Note: the PDK is modified. The flow below ran on IHP SG13G2 with a modified .lib file, in which the cells' delays, pin capacitances and power were randomly rescaled. The results are therefore not those of the original IHP SG13G2. The other PDK files (.lef, .gds, wire RC) are unchanged.

### src/rtl/design6_share_arb.sv
// design6_share_arb
//   Round-robin arbiter that shares a single design6_seq 4-operand sequential
//   adder among NREQ requesters. A granted requester's operands are latched,
//   the adder is started with a one-cycle pulse, and the adder's result is
//   returned to that requester together with a one-cycle done pulse. A
//   watchdog aborts the operation (result 0, err pulse) if the adder never
//   answers.
//
// Ports
//   clk        clock, all state on the rising edge
//   rst        asynchronous active-high reset
//   req        per-requester request level, held until the matching done
//   a_in..d_in packed operands, requester i at [i*WIDTH +: WIDTH]
//   gnt        one-hot grant, high from ISSUE through RESP
//   done       one-hot single-cycle completion pulse
//   err        single-cycle timeout flag, coincident with done
//   result     sum returned to the requester, held until the next completion
//   add_start  start pulse to the adder
//   add_a..d   registered operands to the adder
//   add_f      adder result
//   add_valid  adder result valid
module design6_share_arb #(
  parameter int WIDTH   = 4,
  parameter int NREQ    = 4,
  parameter int TIMEOUT = 15
) (
  input  logic                    clk,
  input  logic                    rst,
  input  logic [NREQ-1:0]         req,
  input  logic [NREQ*WIDTH-1:0]   a_in,
  input  logic [NREQ*WIDTH-1:0]   b_in,
  input  logic [NREQ*WIDTH-1:0]   c_in,
  input  logic [NREQ*WIDTH-1:0]   d_in,
  output logic [NREQ-1:0]         gnt,
  output logic [NREQ-1:0]         done,
  output logic                    err,
  output logic [WIDTH+1:0]        result,
  output logic                    add_start,
  output logic [WIDTH-1:0]        add_a,
  output logic [WIDTH-1:0]        add_b,
  output logic [WIDTH-1:0]        add_c,
  output logic [WIDTH-1:0]        add_d,
  input  logic [WIDTH+1:0]        add_f,
  input  logic                    add_valid
);

  localparam int IW = (NREQ > 1) ? $clog2(NREQ) : 1;
  localparam int WW = $clog2(TIMEOUT + 1);

  typedef enum logic [1:0] {
    IDLE  = 2'd0,
    ISSUE = 2'd1,
    WAIT  = 2'd2,
    RESP  = 2'd3
  } state_t;

  state_t          state;
  state_t          state_nxt;
  logic [IW-1:0]   ptr;
  logic [IW-1:0]   sel;
  logic [IW-1:0]   pick;
  logic [IW-1:0]   idx;
  logic            found;
  logic [WW-1:0]   wdog;
  logic            err_flag;
  logic            timeout_hit;

  // Round-robin search: first active request at or above ptr, wrapping.
  always_comb begin
    found = 1'b0;
    pick  = '0;
    idx   = '0;
    for (int k = 0; k < NREQ; k++) begin
      idx = IW'((int'(ptr) + k) % NREQ);
      if (!found && req[idx]) begin
        found = 1'b1;
        pick  = idx;
      end
    end
  end

  // The watchdog has already counted TIMEOUT-1 idle WAIT cycles; this one is the last.
  assign timeout_hit = (wdog == WW'(TIMEOUT - 1));

  always_ff @(posedge clk or posedge rst) begin
    if (rst) begin
      state <= IDLE;
    end else begin
      state <= state_nxt;
    end
  end

  always_comb begin
    state_nxt = state;
    gnt       = '0;
    done      = '0;
    err       = 1'b0;
    add_start = 1'b0;
    case (state)
      IDLE: begin
        // A stale add_valid left over from the adder must not be mistaken
        // for the answer to a new operation, so granting waits it out.
        if (found && !add_valid) begin
          state_nxt = ISSUE;
        end
      end
      ISSUE: begin
        gnt       = NREQ'(1) << sel;
        add_start = 1'b1;
        state_nxt = WAIT;
      end
      WAIT: begin
        gnt = NREQ'(1) << sel;
        if (add_valid || timeout_hit) begin
          state_nxt = RESP;
        end
      end
      RESP: begin
        gnt       = NREQ'(1) << sel;
        done      = NREQ'(1) << sel;
        err       = err_flag;
        state_nxt = IDLE;
      end
      default: state_nxt = IDLE;
    endcase
  end

  always_ff @(posedge clk or posedge rst) begin
    if (rst) begin
      ptr      <= '0;
      sel      <= '0;
      wdog     <= '0;
      err_flag <= 1'b0;
      result   <= '0;
      add_a    <= '0;
      add_b    <= '0;
      add_c    <= '0;
      add_d    <= '0;
    end else begin
      case (state)
        IDLE: begin
          if (state_nxt == ISSUE) begin
            sel   <= pick;
            add_a <= a_in[int'(pick)*WIDTH +: WIDTH];
            add_b <= b_in[int'(pick)*WIDTH +: WIDTH];
            add_c <= c_in[int'(pick)*WIDTH +: WIDTH];
            add_d <= d_in[int'(pick)*WIDTH +: WIDTH];
          end
        end
        ISSUE: begin
          wdog     <= '0;
          err_flag <= 1'b0;
        end
        WAIT: begin
          if (add_valid) begin
            result <= add_f;
          end else begin
            wdog <= wdog + WW'(1);
            if (timeout_hit) begin
              result   <= '0;
              err_flag <= 1'b1;
            end
          end
        end
        RESP: begin
          ptr <= (sel == IW'(NREQ - 1)) ? '0 : sel + IW'(1);
        end
        default: ;
      endcase
    end
  end

endmodule
### config.mk
export PLATFORM = ihp-sg13g2
export DESIGN_NAME = design6_share_arb
export DESIGN_NICKNAME = d
export VERILOG_FILES = /design/src/rtl/design6_share_arb.sv
export SDC_FILE = /design/constraint.sdc
export NUM_CORES = 1
export LEC_CHECK = 0
export ABC_AREA = 1
export BUFFER_PORTS_ARGS = -buffer_cell sg13g2_buf_2
export CAP_MARGIN = 25
export CORE_MARGIN = 18
export CORE_UTILIZATION = 45
export DETAILED_ROUTE_END_ITERATION = 8
export LIB_FILES = /design/modified/sg13g2_stdcell_typ_1p20V_25C.lib
export PLACE_DENSITY = 0.81
export SLEW_MARGIN = 20
export SYNTH_ARGS = -nofsm -noshare
export SYNTH_HDL_FRONTEND = slang
export SYNTH_SLANG_ARGS = --single-unit
### constraint.sdc
create_clock -name clk -period 1.9 [get_ports clk]
set_clock_uncertainty 0.1 [all_clocks]
set_input_delay 0.095 -clock clk [delete_from_list [all_inputs] [get_ports clk]]
set_output_delay 0.095 -clock clk [all_outputs]
set_load 0.05 [all_outputs]
### ihp-sg13g2_excerpts/config.mk
# From ihp-sg13g2/config.mk (excerpt)
# The design's config.mk overrides what is set with ?=.
export DONT_USE_CELLS += \
sg13g2_lgcp_1 \
sg13g2_sighold \
sg13g2_slgcp_1 \
sg13g2_dfrbp_2
export CORE_MARGIN ?= 17.5
export PLACE_DENSITY ?= 0.65
export MIN_ROUTING_LAYER    ?= Metal2
export MAX_ROUTING_LAYER    ?= Metal5
### ihp-sg13g2_excerpts/tech.lef
# From ihp-sg13g2/lef/sg13g2_tech.lef (excerpt)
LAYER Metal1
  TYPE ROUTING ;
  DIRECTION HORIZONTAL ;
  PITCH 0.42 ;
  WIDTH 0.16 ;
END Metal1
LAYER Metal2
  TYPE ROUTING ;
  DIRECTION VERTICAL ;
  PITCH 0.48 ;
  WIDTH 0.20 ;
END Metal2
LAYER Metal3
  TYPE ROUTING ;
  DIRECTION HORIZONTAL ;
  PITCH 0.42 ;
  WIDTH 0.20 ;
END Metal3
LAYER Metal4
  TYPE ROUTING ;
  DIRECTION VERTICAL ;
  PITCH 0.48 ;
  WIDTH 0.20 ;
END Metal4
LAYER Metal5
  TYPE ROUTING ;
  DIRECTION HORIZONTAL ;
  PITCH 0.42 ;
  WIDTH 0.20 ;
END Metal5
# From ihp-sg13g2/lef/sg13g2_stdcell.lef (excerpt)
SITE CoreSite
  CLASS CORE ;
  SIZE 0.48 BY 3.78 ;
END CoreSite
### ihp-sg13g2_excerpts/setRC.tcl
# From ihp-sg13g2/setRC.tcl (excerpt)
# Resistance in kohm and capacitance in pF, per um of wire. Final timing uses extracted values instead.
set_layer_rc -layer Metal2 -resistance 2.53519E-03 -capacitance 1.69121E-04
set_layer_rc -layer Metal3 -resistance 1.54329E-03 -capacitance 1.82832E-04
set_layer_rc -layer Metal4 -resistance 6.31424E-04 -capacitance 1.66454E-04
set_layer_rc -layer Metal5 -resistance 6.84051E-04 -capacitance 8.57431E-05
set_wire_rc -signal -resistance 2.07259E-03 -capacitance 1.73072E-04
set_wire_rc -clock -resistance 2.48603E-03 -capacitance 1.44812E-04
### ihp-sg13g2_excerpts/modified/cells.lib
/* modified .lib: these are not the original PDK's values */
/* Excerpt of the modified library that the flow read. Cells: for some kinds of gate, the type with
   the most instances after synthesis (run 1). Some cells of the worst setup path after layout (run
   1) are included. Delay tables are given for some arcs of that path, cut to the rows and columns
   near its slews and loads. The other tables are samples, cut to their first index points. Other
   cells, attributes and tables are omitted. */
/* /design/modified/sg13g2_stdcell_typ_1p20V_25C.lib (modified) */
library (sg13g2_stdcell_typ_1p20V_25C) {
  delay_model : table_lookup;
  capacitive_load_unit (1,pf);
  leakage_power_unit : "1pW";
  time_unit : "1ns";
  voltage_unit : "1V";
  nom_voltage : 1.2;
  power_lut_template (POWER_7x7ds1) {
    variable_1 : input_transition_time;
    variable_2 : total_output_net_capacitance;
  }
  lu_table_template (TIMING_DELAY_7x7ds1) {
    variable_1 : input_net_transition;
    variable_2 : total_output_net_capacitance;
  }
  power_lut_template (passive_POWER_7x1ds1) {
    variable_1 : input_transition_time;
  }
  cell (sg13g2_a21oi_1) {
    area : 9.072;
    cell_leakage_power : 85.8578;
    pin (Y) {
      direction : "output";
      function : "!((A1*A2)+B1)";
      max_capacitance : 0.3;
      timing () {
        related_pin : "A1";
        timing_sense : negative_unate;
        timing_type : combinational;
        cell_rise (TIMING_DELAY_7x7ds1) {
          index_1 ("0.0186, 0.0966, 0.174");
          index_2 ("0.001, 0.0234, 0.039");
          values ( \
            "0.0609833, 0.232314, 0.349357", \
            "0.0944421, 0.274511, 0.392105", \
            "0.112758, 0.309988, 0.429078" \
          );
        }
      }
    }
    pin (A1) {
      direction : "input";
      capacitance : 0.00322489;
    }
    pin (A2) {
      direction : "input";
      capacitance : 0.00326295;
    }
    pin (B1) {
      direction : "input";
      capacitance : 0.00307977;
    }
  }
  cell (sg13g2_buf_16) {
    area : 45.36;
    pin (X) {
      direction : "output";
      function : "A";
      max_capacitance : 4.8;
      timing () {
        related_pin : "A";
        timing_sense : positive_unate;
        timing_type : combinational;
        cell_fall (TIMING_DELAY_7x7ds1) {
          index_1 ("0.0186, 0.0966");
          index_2 ("0.001, 0.3744, 0.624");
          values ( \
            "0.0915282, 0.187862, 0.239702", \
            "0.145228, 0.243438, 0.29515" \
          );
        }
      }
    }
    pin (A) {
      direction : "input";
      capacitance : 0.0184139;
    }
  }
  cell (sg13g2_buf_2) {
    area : 9.072;
    cell_leakage_power : 183.36;
    pin (X) {
      direction : "output";
      function : "A";
      max_capacitance : 0.6;
    }
    pin (A) {
      direction : "input";
      capacitance : 0.0028288;
    }
  }
  cell (sg13g2_dfrbpq_1) {
    area : 48.9888;
    cell_leakage_power : 403.308;
    pin (Q) {
      direction : "output";
      function : "IQ";
      max_capacitance : 0.3;
    }
    pin (CLK) {
      direction : "input";
      capacitance : 0.00279738;
      internal_power () {
        rise_power (passive_POWER_7x1ds1) {
          index_1 ("0.0186, 0.0966");
          values ( \
            "0.0132562, 0.0127926" \
          );
        }
      }
    }
    pin (D) {
      direction : "input";
      capacitance : 0.00143382;
    }
    pin (RESET_B) {
      direction : "input";
      capacitance : 0.00513753;
    }
    ff (IQ,IQN) {
      clear : "RESET_B'";
      clocked_on : "CLK";
      next_state : "D";
    }
  }
  cell (sg13g2_dfrbpq_2) {
    area : 50.8032;
    pin (Q) {
      direction : "output";
      function : "IQ";
      max_capacitance : 0.6;
      timing () {
        related_pin : "CLK";
        timing_sense : non_unate;
        timing_type : rising_edge;
        cell_rise (TIMING_DELAY_7x7ds1) {
          index_1 ("0.0186, 0.0966");
          index_2 ("0.001, 0.0468");
          values ( \
            "0.19595, 0.279917", \
            "0.239883, 0.323838" \
          );
        }
      }
    }
    pin (CLK) {
      direction : "input";
      capacitance : 0.00280685;
    }
    pin (D) {
      direction : "input";
      capacitance : 0.00143751;
    }
    pin (RESET_B) {
      direction : "input";
      capacitance : 0.00518203;
    }
    ff (IQ,IQN) {
      clear : "RESET_B'";
      clocked_on : "CLK";
      next_state : "D";
    }
  }
  cell (sg13g2_inv_1) {
    area : 5.4432;
    cell_leakage_power : 75.6038;
    pin (Y) {
      direction : "output";
      function : "!(A)";
      max_capacitance : 0.3;
      internal_power () {
        related_pin : "A";
        rise_power (POWER_7x7ds1) {
          index_1 ("0.0186, 0.0966");
          index_2 ("0.001, 0.0234, 0.039");
          values ( \
            "0.00233829, 0.0030069, 0.0029977", \
            "0.0023376, 0.00263471, 0.00275277" \
          );
        }
      }
    }
    pin (A) {
      direction : "input";
      capacitance : 0.00278143;
    }
  }
  cell (sg13g2_inv_4) {
    area : 10.8864;
    pin (Y) {
      direction : "output";
      function : "!(A)";
      max_capacitance : 1.2;
      timing () {
        related_pin : "A";
        timing_sense : negative_unate;
        timing_type : combinational;
        cell_fall (TIMING_DELAY_7x7ds1) {
          index_1 ("0.0186, 0.0966");
          index_2 ("0.001, 0.0936");
          values ( \
            "0.0245595, 0.108893", \
            "0.0482903, 0.177692" \
          );
        }
      }
    }
    pin (A) {
      direction : "input";
      capacitance : 0.0108845;
    }
  }
  cell (sg13g2_nand2_1) {
    area : 7.2576;
    cell_leakage_power : 66.6214;
    pin (Y) {
      direction : "output";
      function : "!(A*B)";
      max_capacitance : 0.3;
      internal_power () {
        related_pin : "B";
        rise_power (POWER_7x7ds1) {
          index_1 ("0.0186, 0.0966");
          index_2 ("0.001, 0.0234");
          values ( \
            "0.00247441, 0.00266157", \
            "0.0022809, 0.00248889" \
          );
        }
      }
    }
    pin (A) {
      direction : "input";
      capacitance : 0.00259734;
    }
    pin (B) {
      direction : "input";
      capacitance : 0.00268031;
    }
  }
  cell (sg13g2_nand3_1) {
    area : 9.072;
    pin (Y) {
      direction : "output";
      function : "!(A*B*C)";
      max_capacitance : 0.3;
      timing () {
        related_pin : "A";
        timing_sense : negative_unate;
        timing_type : combinational;
        cell_rise (TIMING_DELAY_7x7ds1) {
          index_1 ("0.0186, 0.0966");
          index_2 ("0.001, 0.0234");
          values ( \
            "0.0266433, 0.0929627", \
            "0.051266, 0.137663" \
          );
        }
      }
    }
    pin (A) {
      direction : "input";
      capacitance : 0.00259179;
    }
    pin (B) {
      direction : "input";
      capacitance : 0.00270854;
    }
    pin (C) {
      direction : "input";
      capacitance : 0.00268125;
    }
  }
  cell (sg13g2_nor2_1) {
    area : 7.2576;
    cell_leakage_power : 97.0205;
    pin (Y) {
      direction : "output";
      function : "!(A+B)";
      max_capacitance : 0.3;
    }
    pin (A) {
      direction : "input";
      capacitance : 0.00282783;
    }
    pin (B) {
      direction : "input";
      capacitance : 0.00271473;
    }
  }
  cell (sg13g2_nor2_2) {
    area : 10.8864;
    pin (Y) {
      direction : "output";
      function : "!(A+B)";
      max_capacitance : 0.3;
      timing () {
        related_pin : "A";
        timing_sense : negative_unate;
        timing_type : combinational;
        cell_rise (TIMING_DELAY_7x7ds1) {
          index_1 ("0.0186, 0.0966, 0.174");
          index_2 ("0.001, 0.0234");
          values ( \
            "0.0626374, 0.168863", \
            "0.0997377, 0.217668", \
            "0.118599, 0.255561" \
          );
        }
      }
    }
    pin (A) {
      direction : "input";
      capacitance : 0.00539709;
    }
    pin (B) {
      direction : "input";
      capacitance : 0.00521202;
    }
  }
  cell (sg13g2_o21ai_1) {
    area : 9.072;
    cell_leakage_power : 88.648;
    pin (Y) {
      direction : "output";
      function : "!((A1+A2)*B1)";
      max_capacitance : 0.3;
      timing () {
        related_pin : "A1";
        timing_sense : negative_unate;
        timing_type : combinational;
        cell_rise (TIMING_DELAY_7x7ds1) {
          index_1 ("0.0186, 0.0966, 0.174");
          index_2 ("0.001, 0.0234");
          values ( \
            "0.0728572, 0.243753", \
            "0.10393, 0.279075", \
            "0.124134, 0.309304" \
          );
        }
      }
    }
    pin (A1) {
      direction : "input";
      capacitance : 0.00455159;
    }
    pin (A2) {
      direction : "input";
      capacitance : 0.00450981;
    }
    pin (B1) {
      direction : "input";
      capacitance : 0.004333;
    }
  }
}
The following results are with the modified .lib, not the original.
# Yosys cells after proc, flatten, opt, wreduce, memory -nomap -nowiden
# Index checks and enable logic that the tools add are counted.
# totals
word_cells	80
output_inout_bits	32
ff_bits	33
# classes
eq_ne	8
n_addsub	5
reduce_logical	17
shifts	5
muxes	31
n_lt_le_gt_ge	4
# op_table
operator	n
$shiftx 16x5->4	4
$mux 2	7
$lt 2x3->1 const B	4
$mux 1	12
$mux 4	3
$mux 6	2
$bmux 1 s2	4
$pmux 2 s4	1
$pmux 4 s2	1
$eq 2x2->1 const B	3
$reduce_and 2->1	3
$add 2x1->2 const B	2
$add 2x2->2 const B	2
$add 4x1->4 const B	1
$eq 2x1->1 const B	2
$eq 4x4->1 const B	1
$logic_and 1x1->1	4
$logic_not 1->1	4
$ne 2x2->1 const B	2
$reduce_bool 2->1	2
$shl 1x2->4 const A	1
$reduce_and 3->1	1
$reduce_or 3->1	1
$logic_not 2->1	1
2 further kinds	2

# Depth between registers and ports, before layout
# Gate-level depths: netlist (run 1).
# depth
word_depth	17
ltp_mapped	17
ltp_nobuf	16

# Least setup slack after synthesis (run 1)
# No wires, ideal clock.
# synth_timing
path_kind	register to register
start	register ptr[0]
end	register add_c[1]
slack_ns	0.319
required_time_ns	1.652
setup_ns	0.148
arrival_time_ns	1.333
path_stages_with_launch	16
n_path_buf	4
period_less_slack_ns	1.581
path_cell_list	dfrbpq_1 > buf_8 > nand2_1 > nand2_1 > nand2_1 > nand2_1 > inv_1 > nand3_1 > buf_4 > nand2_2 > buf_8 > buf_16 > nand2_2 > nand2_1 > nand2_1 > nand3_1
# synth_between
elab_chain_len	17
elab_cells_between_ends	31
classes_between	add/sub: 3; eq/ne: 1; shift: 1; mux: 18; reduce/logical: 8
# synth_lines
item	line_no	rtl
start: declaration	59	logic [IW-1:0] ptr;
start signal: assignment	166	ptr <= (sel == IW'(NREQ - 1)) ? '0 : sel + IW'(1);
branches (longest 17 deep; another with $add 2x1->2)	--	
end signal: assignment	146	add_c <= c_in[int'(pick)*WIDTH +: WIDTH];
end: declaration	41	output logic [WIDTH-1:0] add_c,
# Parallel ways; which one is timed is not known. The select of a mux whose other input is x is not followed.
# A chain may end at the register's enable or synchronous reset.

# Final worst setup path (run 1)
# layout_timing
start	register ptr[0]
end	register add_b[1]
# layout_between
elab_chain_len	17
elab_cells_between_ends	31
classes_between	add/sub: 3; eq/ne: 1; shift: 1; mux: 18; reduce/logical: 8
# layout_lines
item	line_no	rtl
branches (longest 17 deep; another with $add 2x1->2)	--	
end signal: assignment	145	add_b <= b_in[int'(pick)*WIDTH +: WIDTH];
end: declaration	40	output logic [WIDTH-1:0] add_b,
# Parallel ways; which one is timed is not known. The select of a mux whose other input is x is not followed.

# Cells and area after synthesis (run 1), for the excerpt's cell types
# synth_cells_by_type
cell	n	total_area_um2
nand2_1	145	1052.4
inv_1	50	272.2
nand3_1	40	362.9
dfrbpq_1	33	1616.6
o21ai_1	27	244.9
buf_2	6	54.4
nor2_1	5	36.3
a21oi_1	4	36.3
buf_16	2	90.7
inv_4	2	21.8
nor2_2	1	10.9
types not in the excerpt (10)	37	401.0
all cells	352	4200.3

# Worst setup path after layout (run 1), arc by arc
# With extracted wires. A load is pins plus wire; the timer also models wire resistance, so a delay can differ from the table's value at that load.
# layout_path_start
path_kind	register to register
launch_clk_at_ns	0.3378
# layout_path_arcs
cell	pins	edges	input_wire_delay_ns	input_slew_ns	fanout	load_cap_pF	cell_delay_ns	out_arrival_ns
dfrbpq_2	CLK to Q	rise to rise	0.0000	0.0592	4	0.0296	0.2712	0.6090
inv_4	A to Y	rise to fall	0.0001	0.0832	6	0.0287	0.0805	0.6896
buf_8	A to X	fall to fall	0.0002	0.0573	3	0.0186	0.1272	0.8170
nand2_2	A to Y	fall to rise	0.0002	0.0342	1	0.0059	0.0330	0.8502
nand2_2	A to Y	rise to fall	0.0000	0.0384	3	0.0136	0.0647	0.9150
nand2_2	A to Y	fall to rise	0.0001	0.0556	4	0.0178	0.0601	0.9752
nand2_2	B to Y	rise to fall	0.0001	0.0588	2	0.0093	0.0676	1.0429
nor2_2	A to Y	fall to rise	0.0001	0.0464	2	0.0068	0.1045	1.1475
nand2_1	B to Y	rise to fall	0.0000	0.0864	1	0.0055	0.0805	1.2280
nand2_2	A to Y	fall to rise	0.0000	0.0504	2	0.0094	0.0436	1.2717
nand2_2	A to Y	rise to fall	0.0001	0.0364	6	0.0373	0.1200	1.3918
buf_8	A to X	fall to fall	0.0006	0.1276	5	0.0354	0.1775	1.5699
buf_16	A to X	fall to fall	0.0010	0.0461	7	0.0315	0.1182	1.6891
o21ai_1	A1 to Y	fall to rise	0.0006	0.0328	1	0.0073	0.1266	1.8163
nand2_1	B to Y	rise to fall	0.0001	0.1149	1	0.0054	0.0881	1.9044
nand3_1	A to Y	fall to rise	0.0001	0.0535	1	0.0026	0.0430	1.9474
# layout_path_end
arrival_time_ns	1.9474
required_time_ns	2.0071
slack_ns	0.0596

The following results are with the modified .lib, not the original.
==> results by stage, run 1 <==
Placement:
- The congestion estimate from routability-driven global placement came to 0.590.
- After detailed placement, the design holds a cell count of 472.
- The wire-length estimate of the detail-placed layout is 8380 µm.
- The number of port buffers is 108.

Yosys:
- Summing every instance area after synthesis gives 4200 µm².
- Synthesis produced a netlist with a net count of 429.
- Of all cell types, the one taking the most synthesized area is sg13g2_dfrbpq_1.
- The total of flip-flops plus latches after synthesis is 33.
- Averaged over all synthesized cells, the footprint is 11.9 µm².
- Sorting the synthesized cells by area gives the leading types as sg13g2_dfrbpq_1 38%, sg13g2_nand2_1 25%, sg13g2_nand3_1 8.6%.
- For this run, the leading register cell type out of synthesis is sg13g2_dfrbpq_1.
- Sequential cells were found to cover 38.5% of the synthesized design area.
- The top cell type by area accounts for 38.5% of the synthesized area.
- The number of warnings reported in the yosys synthesis log is 1.
- The number of instances in the synthesized netlist is 352.
- The number of distinct library cell variants in the gate-level netlist after synthesis is 21.

Critical path:
- The data arrival time at the worst-slack endpoint is 1.95 ns.
- The capturing element type of the critical path is a flop.
- The worst setup path is launched from a flop.
- The largest driver fanout on the critical path is 7.
- The terminus of the critical flop-to-flop path is add_b[1]$_DFFE_PP0P_.
- Following the worst setup path forward leads to its endpoint at add_b[1]$_DFFE_PP0P_.
- The critical path class is flop to flop.
- Among all stages on the critical path, the largest delay is contributed by sg13g2_dfrbpq_2.
- In this run the worst setup path begins at ptr[0]$_DFFE_PP0P_.
- At the worst endpoint, the required time is 2.01 ns.
- The slack of the worst reg-to-reg path is 0.06 ns.
- The critical path goes through inv_4 -> buf_8 -> nand2_2 -> nand2_2 -> nand2_2 -> nand2_2 -> nor2_2 -> nand2_1 -> nand2_2 -> nand2_2 -> buf_8 -> buf_16 -> o21ai_1 -> nand2_1 -> nand3_1.
- The depth of the worst register-to-register path is 15.
- The startpoint of the worst-slack reg-to-reg timing path is ptr[0]$_DFFE_PP0P_.
- In this design, the stage delay of the slowest critical-path cell is 0.27 ns.
- The cell with the most instances on the worst path is sg13g2_nand2_2.

Clock network:
- The H-tree depth reported by CTS is 3.
- The clock net in this run drives a total of 33 sinks.
- TritonCTS built the clock tree.
- In this run the deepest clock path goes through 2 buffers.
- The CTS clock-pin slew for the worst setup and hold paths is 0.06 ns.
- The insertion delay to the later sink of the worst-skew pair is 0.34 ns.
- The clock buffer count from CTS is 9.
- The root cell of the clock tree is sg13g2_buf_4.

Timing:
- The fmax is 543 MHz.
- In this run the tightest slew margin relative to its limit is 88.9%.
- The shortest clock period the worst path allows after layout is 1.84 ns.
- At the pin with the least slew margin, the transition time is 0.278 ns.
- The number of max-fanout violations in the final report was 0.
- Setup violations remaining at the end of the flow were counted as 0.
- The worst hold slack is 0.0227 ns.
- The number of failing hold endpoints at the final stage is 0.
- The max-slew violation total from the final report was 0.
- Setup repair after global routing could not meet its margin everywhere.
- The period utilization is 96.9%.

Worst hold path:
- The path type of the worst min-delay path is primary input to flop.

Drt:
- The number of vias after detailed routing is 2926.
- Wire segments on Metal4 add up to 960 µm in the final route.
- In this run the remaining antenna-violating nets after routing total 0.
- The routed via count divided by cell count is 5.24.
- The initial detailed-routing violation count is 250.
- The number of iterations in the first detailed-routing pass is 4.
- In the detailed route, the total length drawn on Metal3 is 4720 µm.
- The top layer used by detailed routing is Metal4.
- The wire length per cell is 21.9 µm.
- The final layout contains routed wiring with a total length of 12200 µm.
- The Metal2 wire length is 6520 µm.
- The residual DRC count is 0.

Floorplanning:
- The number of well-tap cells placed is 0.
- The floorplan die width is 133 µm.
- The die outline height is 133 µm.
- The effective utilization at floorplan is 46.3%.
- During I/O placement, the number of pins put on the boundary was 109.
- The die area is 17600 µm².
- The area inside the core boundary is 9070 µm².
- The cell row count is 25.

GRT:
- Entering global routing, the biggest net connects 9 pins.
- Global routing used 9.24% of the available tracks across all layers.
- The first-pass GRT wire length is 17800 µm.
- The total congestion overflow after global routing is 0.
- The via count of the first global-routing pass came to 2780.
- The number of antenna violations at the first check in global routing is 0.

Layout:
- In the layout the commonest cells are 142 x sg13g2_nand2_1, 125 x sg13g2_buf_2, 60 x sg13g2_dlygate4sd3_1.
- The total inserted antenna cells is 0.
- The share of cells above drive strength 1 is 31.2%.
- The most common cell after layout, fill and taps aside is sg13g2_nand2_1.
- Relative to the synthesized area, the layout overhead comes to 57.5%.
- The number of nets in the final layout is 630.
- The filler-free cell count of the finished design is 558.

Pwr:
- Power spread over the standard cell area amounts to 768 nW/µm².
- The leakage power figure is 0.196 µW.
- The worst-case IR drop observed on VDD is 8950 µV.

Status:
- The flow ran to the end, and the final reports show no timing, DRC or antenna violations.

Flow run:
- The number of maximum-capacitance constraint violations is 0.
## cell families after synthesis
| kind of cell | Yosys count | synth area share [%] |
|---|---|---|
| buffers and inverters | 68 | 12.8 |
| flip-flops | 33 | 38.5 |
| AND/OR/NAND/NOR | 219 | 41.7 |
| AO/OA/AOI/OAI | 32 | 7.00 |
## flip-flops by register name, summed over array words and instances, names as in the netlist
register	flops
result	6
add_a	4
add_b	4
add_c	4
add_d	4
wdog	4
ptr	2
sel	2
state	2
err_flag	1
## where the power goes
part	switching, µW	internal, µW
Clock	172	259
Sequential	114	1650
Combinational	1630	1250
## cell usage after synthesis (2+ instances only)
| cell | instances |
|---|---|
| sg13g2_nand2_1 | 145 |
| sg13g2_inv_1 | 50 |
| sg13g2_nand3_1 | 40 |
| sg13g2_dfrbpq_1 | 33 |
| sg13g2_o21ai_1 | 27 |
| sg13g2_nand2_2 | 17 |
| sg13g2_buf_2 | 6 |
| sg13g2_nand2b_1 | 6 |
| sg13g2_nor2_1 | 5 |
| sg13g2_a21oi_1 | 4 |
| sg13g2_inv_2 | 3 |
| sg13g2_buf_1 | 2 |
| sg13g2_buf_16 | 2 |
| sg13g2_buf_8 | 2 |
| sg13g2_inv_4 | 2 |
| sg13g2_nand4_1 | 2 |
| sg13g2_nor3_1 | 2 |
## cell type report
class	instances	area, µm²
fill	421	2460
inverter	55	328
sequential	33	1620
timing repair buffer	203	2410
clock buffer	16	194
multi-input combinational	251	2060
## critical path: cells and delay by family, from the launching register on
family / cells / cell delay (ns)
buffers and inverters: 4 / 0.51
and+or+nand+nor: 10 / 0.69
DFF: 1 / 0.27
AOI/OAI and AO/OA: 1 / 0.13
## what timing repair did
| action | in CTS | in global routing |
|---|---|---|
| endpoints found under the hold margin | 23 | 0 |
| endpoints found under the setup margin | 15 | 18 |
| pin swaps | 0 | 8 |
| hold buffers | 60 | 0 |
| setup buffers | 0 | 10 |
| gates resized for setup | 7 | 22 |
## through the flow
step	worst slack [ns]	power, µW	instance area (µm²)	utilization, %	setup TNS (ns)
6_report	0.0596	5080	6620	72.9	0
5_1_grt	-0.0984	5390	6620	72.9	-0.882
4_1_cts	-0.0270	4750	6420	70.8	-0.123
3_5_place_dp	-0.161	4210	5230	57.6	-1.36
3_3_place_gp	-0.0377	4140	5220	57.5	-0.110
2_1_floorplan	0.319	3720	4200	-	0
## worst min path at each step
stage	startpoint	endpoint	slack (ns)	depth (start not counted)
after global placement	add_f[2]	result[2]$_DFFE_PP0P_	0.21	3
after floorplan	add_f[0]	result[0]$_DFFE_PP0P_	0.11	2
after detailed placement	add_f[1]	result[1]$_DFFE_PP0P_	0.21	3
final	d_in[13]	add_d[1]$_DFFE_PP0P_	0.02	5
after global routing	d_in[13]	add_d[1]$_DFFE_PP0P_	0.01	5
after CTS	d_in[13]	add_d[1]$_DFFE_PP0P_	0.007	5
## metal layers
metal	global-route usage (%)	up-vias
Metal2	24.8	1274
Metal1	-	1512
Metal3	12.9	140
Metal4	0.998	0
Metal5	0	-
Note: power is estimated with default switching activity, not from simulation.
==> run 2: changes to the inputs <==
--- a/config.mk
+++ b/config.mk
@@ -13,4 +13,5 @@
 export DETAILED_ROUTE_END_ITERATION = 8
 export LIB_FILES = /design/modified/sg13g2_stdcell_typ_1p20V_25C.lib
+export MAX_ROUTING_LAYER = Metal4
 export PLACE_DENSITY = 0.81
 export SLEW_MARGIN = 20
==> constraint.sdc (replaced) <==
create_clock -name clk -period 1.9 [get_ports clk]
set_clock_uncertainty 0.1 [all_clocks]
set_input_delay 0.38 -clock clk [delete_from_list [all_inputs] [get_ports clk]]
set_output_delay 0.38 -clock clk [all_outputs]
set_load 0.05 [all_outputs]
The following results are with the modified .lib, not the original.
==> run 2 against run 1 <==
Register-to-register slack got worse by 0.03 ns. Worst hold slack gained 0.13 ns. Final area fell by 13%. Critical path depth rose by 1. Sequential power barely moved. Setup slack worse by 0.035 ns. Via count fell by 13%. Global-route usage increased by 1.5 points. Non-clock buffer count is 57 lower. Fmax shrank 1.9%. Critical path type unchanged. Largest cell class is now multi-input gates.
==> results by stage, run 2 (synthesis gave the netlist of run 1 again) <==
Layout:
- Leaving out fill and tap cells, the most frequent cell in the layout is sg13g2_nand2_1.
- The number of filler instances in the final layout is 509.
- The register with the most flip-flops in the layout has 6 of them.
- In the layout the commonest cells are 138 x sg13g2_nand2_1, 123 x sg13g2_buf_2, 47 x sg13g2_inv_1.
- The most flop-heavy register is result.
- For this run, the post-layout net count is 573.
- Compared with the post-synthesis result, the final layout area differs by 36.3%.
- Cells with a size suffix above 1 make up 36.3% of the layout.
- The total inserted antenna cells is 0.

Timing:
- The count of final setup violators is 0.
- For the pin with the worst max-slew slack, the measured transition is 0.309 ns.
- The setup TNS after final layout is 0 ns.
- Counting I/O delays and the setup requirement, the final critical path takes 1.88 ns.
- The post-route worst setup slack is 0.0248 ns.
- The relative max-transition margin is 87.7%.
- The max-slew violation total from the final report was 0.
- Setup repair after global routing could not meet its margin everywhere.
- The fmax is 533 MHz.
- The period utilization is 98.7%.
- The number of max-fanout violations in the final report came to 0.
- The number of failing hold endpoints at the final stage is 0.

Flow run:
- The tool flagged a number of max-cap violations equal to 0.

Worst hold path:
- Along the worst hold path, the cell count comes to 3.
- The worst hold path belongs to the class primary input to flop.
- The start point of the worst min-delay path is add_f[1].
- The worst min-delay path endpoint is result[1]$_DFFE_PP0P_.

Floorplanning:
- The design received a total of 0 well taps at floorplan.
- The die outline height is 133 µm.
- The die area is 17600 µm².
- The I/O pin count is 109.
- The effective utilization at floorplan is 46.3%.
- The core region is 9070 µm².
- The floorplan has 25 rows.
- The floorplan die width is 133 µm.

Critical path:
- The endpoint identified for the worst register-to-register timing path is add_b[1]$_DFFE_PP0P_.
- The slack of the worst reg-to-reg path is 0.02 ns.
- The data arrival time at the worst-slack endpoint is 1.97 ns.
- In this run the worst path has a maximum fanout of 8.
- The type of origin of the critical path is a flop.
- STA puts the critical path data required time at 2.00 ns.
- The worst setup path is of the flop to flop kind.
- The capturing element type of the critical path is a flop.
- The startpoint of the worst-slack reg-to-reg timing path is ptr[0]$_DFFE_PP0P_.
- Measured in cells, the most critical reg-to-reg path has a length of 16.

Clock network:
- TritonCTS built the clock tree.
- In this run, CTS created clock tree buffers numbering 9.
- For this design, the sink count on the clock tree is 33.
- The CTS clock-pin slew for the worst setup and hold paths is 0.06 ns.
- The largest buffer count on any clock path is 2.
- The later pin in the worst-skew pair is clocked with a latency of 0.34 ns.
- The H-tree generated during clock tree synthesis spans 3 levels.
- The root cell of the clock tree is sg13g2_buf_4.

Drt:
- Detailed routing inserted a total of 2544 vias.
- The initial detailed-routing violation count is 154.
- Using the TritonRoute via totals, the vias-per-cell ratio works out to 5.08.
- Once detail routing completed, the nets flagged for antenna violations numbered 0.
- The number of iterations in the first detailed-routing pass is 4.
- The routed design has 10200 µm of wire.
- In the routed design, unresolved DRC markers number 0.
- The wire length per cell is 20.4 µm.

Placement:
- The post-place setup slack is -0.0883 ns.
- Port buffering added 108 buffers.
- The final estimated routing congestion in global placement is 0.730.
- The HPWL reported at the end of detailed placement is 8370 µm.

Pwr:
- The leakage power figure is 0.221 µW.
- The largest voltage drop on the vdd net is 14300 µV.
- The completed layout was analyzed and its total power is 5100 µW.
- In this run the power density over the cells is 891 nW/µm².

GRT:
- The total overflow left after global routing is 0.
- The pin count of the biggest net entering global routing is 9.
- The first global-routing pass estimated 15300 µm of wire.
- Global routing consumed, over all layers together, 10.7% of the routing resources.
- The via count of the first global-routing pass is 2527.
- The number of antenna violations at the first check in global routing is 0.

Status:
- The flow ran to the end, and the final reports show no timing, DRC or antenna violations.
==> run 2: where the power goes <==
group          internal (µW)  total (µW)  switching, µW
sequential              1650        1780            125
clock                    259         428            169
combinational           1280        2900           1620
==> run 2: cell type report <==
| type | instances | area [µm²] | share of cell area (%) |
|---|---|---|---|
| Clock buffer | 16 | 194 | 3.39 |
| Inverter | 55 | 332 | 5.80 |
| Sequential cell | 33 | 1620 | 28.3 |
| Multi-Input combinational cell | 251 | 2080 | 36.2 |
| Timing Repair Buffer | 146 | 1510 | 26.3 |
==> run 2: timing repair <==
action	CTS	global route
pin swaps	0	9
gates resized for setup	7	33
setup buffers	1	7
hold buffers	0	0
endpoints found under the setup margin	15	20
==> run 2: how the worst max path moves through the flow <==
stage	startpoint	endpoint	slack, ns	depth (start not counted)
2_1_floorplan	state[1]$_DFF_PP0_	done[0]	0.20	2
3_3_place_gp	req[3]	add_c[2]$_DFFE_PP0P_	-0.004	14
3_5_place_dp	ptr[0]$_DFFE_PP0P_	add_b[1]$_DFFE_PP0P_	-0.09	17
4_1_cts	ptr[0]$_DFFE_PP0P_	add_a[2]$_DFFE_PP0P_	0.006	17
5_1_grt	ptr[0]$_DFFE_PP0P_	add_b[2]$_DFFE_PP0P_	-0.1	15
6_report	ptr[0]$_DFFE_PP0P_	add_b[1]$_DFFE_PP0P_	0.02	16
==> run 2: worst max-delay path, cell delays in order (launching register included) <==
cell and delay (ns):
sg13g2_dfrbpq_2 0.29, sg13g2_buf_2 0.17, sg13g2_nand2_1 0.08, sg13g2_nand2_2 0.07
sg13g2_nand2_2 0.08, sg13g2_nand2_2 0.06, sg13g2_nand2_1 0.06, sg13g2_nand2_1 0.05
sg13g2_inv_2 0.05, sg13g2_nand2_2 0.04, sg13g2_nand2_2 0.14, sg13g2_buf_8 0.19
sg13g2_buf_8 0.13, sg13g2_nand2_1 0.04, sg13g2_nand2_1 0.06, sg13g2_nand2_1 0.05
sg13g2_nand3_1 0.07
==> run 2: per-layer routing <==
layer   track usage (%)  routed length [µm]  part of all wire [%]
Metal3             11.9                4350                    43
Metal4            0.405                 331                   3.2
Metal5                -                   0                     0
Metal2             19.3                5550                    54
==> run 2: metrics by stage <==
step | instances | area [µm²] | utilization (%) | hold WS (ns)
after floorplan | 352 | 4200 | - | 0.212
after global placement | 478 | 5270 | 58.1 | 0.226
after detailed placement | 478 | 5270 | 58.1 | 0.232
after CTS | 495 | 5510 | 60.8 | 0.136
after global routing | 501 | 5730 | 63.1 | 0.121
final | 501 | 5730 | 63.1 | 0.153
==> run 3: changes to the inputs <==
==> constraint.sdc (replaced) <==
create_clock -name clk -period 1.9 [get_ports clk]
set_clock_uncertainty 0.1 [all_clocks]
set_input_delay 0.38 -clock clk [delete_from_list [all_inputs] [get_ports clk]]
set_output_delay 0.38 -clock clk [all_outputs]
set_load 0.005 [all_outputs]
The following results are with the modified .lib, not the original.
==> run 3 against run 2 <==
Flip-flop and latch count is the same. Largest power group unchanged. Worst hold slack is essentially flat. Setup slack gained 0.0021 ns. Sequential power is essentially flat. Fmax grew 0.11%. Final cell count is the same. Highest routed layer unchanged.
==> results by stage, run 3 (synthesis gave the netlist of run 1 again) <==
Status:
- The run finished with clean final reports.

GRT:
- The total overflow left after global routing is 0.
- Entering global routing, the biggest net connects 9 pins.
- The via count of the first global-routing pass was 2527.
- The overall fraction of global-route tracks in use is 10.7%.
- The first global-routing pass estimated 15300 µm of wire.
- The number of antenna violations at the first check in global routing is 0.

Drt:
- The top layer used by detailed routing is Metal4.
- The first detailed-routing pass took 4 iterations.
- In this run, the number of DRC markers left after iteration 0 of detailed routing was 146.
- After detailed routing, the Metal4 layer carries 293 µm of wire.
- The wire length per cell is 20.4 µm.
- Using the TritonRoute via totals, the vias-per-cell ratio works out to 5.05.
- The count of nets left with antenna violations once routing finished came out at 0.
- The detailed router put a total of 5570 µm of wire on Metal2.
- For this block, the via count after detailed routing is 2530.
- The routed design uses 4340 µm of Metal3 wire.
- The routed design has 10200 µm of wire.
- After detailed routing, the number of remaining DRC violations is 0.

Clock network:
- TritonCTS built the clock tree.
- No sink is reached through more buffers than the 2 on the longest clock path.
- The root cell of the clock tree is sg13g2_buf_4.
- The CTS sink count is 33.
- The clock reaches the later pin of the worst-skew pair after 0.34 ns.
- The clock buffer count from CTS is 9.
- CTS built an H-tree with a depth of 3.
- After clock tree synthesis, the clock-pin slew on the worst setup and hold paths is 0.06 ns.

Layout:
- The flip-flop count of the largest register, all copies and words added is 6.
- The most flop-heavy register is result.
- Cells fill 62.8% of the core in the end.
- Leaving out fill and tap cells, the most frequent cell in the layout is sg13g2_nand2_1.
- The share of cells above drive strength 1 is 35.7%.
- In the layout the commonest cells are 139 x sg13g2_nand2_1, 124 x sg13g2_buf_2, 47 x sg13g2_inv_1.
- At the end of the flow, the number of nets in the layout was 573.
- The number of filler instances in the final layout is 516.
- The layout overhead on the synthesized area is 35.6%.
- The count of cells in the finished layout, fillers not included, comes to 501.
- The repair_antennas step left the layout with diodes totalling 0.

Timing:
- The number of max-fanout violations in the final report is 0.
- The max-slew violation total from the final report is 0.
- The shortest clock period the worst path allows after layout is 1.87 ns.
- The setup TNS after final layout is 0 ns.
- The fmax is 534 MHz.
- The slew at the pin with the worst max-slew slack is 0.309 ns.
- The count of final setup violators is 0.
- The number of failing hold endpoints at the final stage is 0.
- Setup slack on the critical path of the routed design comes to 0.0269 ns.
- Setup repair after global routing could not meet its margin everywhere.
- The worst pin sits at a relative slew slack of 87.7%.
- The period utilization is 98.6%.

Critical path:
- The required time of the critical path is 2.00 ns.
- Along the worst path, the maximum fanout reaches 8.
- The worst setup path is of the flop to flop kind.
- The data arrival time at the worst-slack endpoint is 1.97 ns.
- The worst setup path is captured at a flop.
- STA classifies the critical path startpoint as a flop.

Pwr:
- The total power density per cell area is 812 nW/µm².
- The worst-case IR drop observed on VDD is 13600 µV.
- In this run the static leakage power is 0.221 µW.

Placement:
- The number of port buffers is 108.
- The HPWL reported at the end of detailed placement is 8370 µm.
- The final estimated routing congestion in global placement is 0.730.
- The total instance count after detailed placement is 478.
- The post-place setup slack is -0.0883 ns.

Floorplanning:
- In this run the count of I/O pins placed on the die edge is 109.
- The die area is 17600 µm².
- The floorplan step set the die width to 133 µm.
- The cell row count is 25.
- For this configuration, the core starts out at a cell density of 46.3%.
- During tapcell insertion the tool placed 0 well taps.
- The area inside the core boundary is 9070 µm².
- The die is 133 µm tall.

Worst hold path:
- The path type of the worst min-delay path is primary input to flop.

Flow run:
- The number of maximum-capacitance constraint violations is 0.
==> run 3: cell types whose count changed in the layout (fill, tap and decap cells not counted) <==
| cell | previous run | this run |
|---|---|---|
| sg13g2_buf_1 | 15 | 16 |
| sg13g2_buf_2 | 123 | 124 |
| sg13g2_buf_4 | 10 | 9 |
| sg13g2_buf_8 | 14 | 13 |
| sg13g2_nand2_1 | 138 | 139 |
| sg13g2_nand2_2 | 24 | 23 |
| sg13g2_nor2_1 | 4 | 5 |
| sg13g2_nor2_2 | 2 | 1 |
==> run 3: layout make-up <==
type                            count  area, µm²  area share [%]
Inverter                           55        332            5.83
Multi-Input combinational cell    251       2070            36.3
Clock buffer                       16        194            3.41
Timing Repair Buffer              146       1480            26.1
Sequential cell                    33       1620            28.4
==> run 3: timing repair <==
action | in CTS | in global routing
endpoints found under the setup margin | 15 | 17
setup buffers | 1 | 7
pin swaps | 0 | 9
gates resized for setup | 7 | 28
hold buffers | 0 | 0
==> run 3: metal layers <==
metal,global-route usage [%],up-vias
Metal5,-,-
Metal4,0.405,0
Metal2,19.3,1066
Metal1,-,1403
Metal3,11.9,61
==> run 3: power by group <==
part | total [µW] | internal [µW] | switching, µW
Clock | 428 | 259 | 169
Sequential | 1770 | 1650 | 121
Combinational | 2430 | 1220 | 1200
Total | 4630 | 3130 | 1490
==> run 3: critical path, stage by stage, from the launching register on <==
cell and delay [ns]:
sg13g2_dfrbpq_2 0.29, sg13g2_buf_2 0.17, sg13g2_nand2_1 0.08, sg13g2_nand2_2 0.07, sg13g2_nand2_2 0.08, sg13g2_nand2_2 0.06
sg13g2_nand2_1 0.06, sg13g2_nand2_1 0.05, sg13g2_inv_2 0.05, sg13g2_nand2_2 0.04, sg13g2_nand2_2 0.14, sg13g2_buf_8 0.19
sg13g2_buf_8 0.13, sg13g2_nand2_1 0.04, sg13g2_nand2_1 0.06, sg13g2_nand2_1 0.05, sg13g2_nand3_1 0.07
==> run 3: metrics by stage <==
stage | total power (µW) | area [µm²] | hold WS (ns)
6_report | 4630 | 5700 | 0.153
5_1_grt | 4940 | 5700 | 0.121
4_1_cts | 4380 | 5510 | 0.136
3_5_place_dp | 3860 | 5270 | 0.232
3_3_place_gp | 3780 | 5270 | 0.226
2_1_floorplan | 3300 | 4200 | 0.212
==> run 3: worst paths after layout <==
check                                     start               endpoint  slack (ns)  depth (start not counted)
max                          ptr[0]$_DFFE_PP0P_   add_b[1]$_DFFE_PP0P_        0.03                         16
min                                    add_f[1]  result[1]$_DFFE_PP0P_        0.15                          3
max reg2reg                  ptr[0]$_DFFE_PP0P_   add_b[1]$_DFFE_PP0P_        0.03                         16
min reg2reg                err_flag$_DFFE_PP0P_   err_flag$_DFFE_PP0P_        0.26                          2
max in group asynchronous                   rst   add_b[0]$_DFFE_PP0P_        0.83                          4
min in group asynchronous                   rst  result[4]$_DFFE_PP0P_        0.40                          2
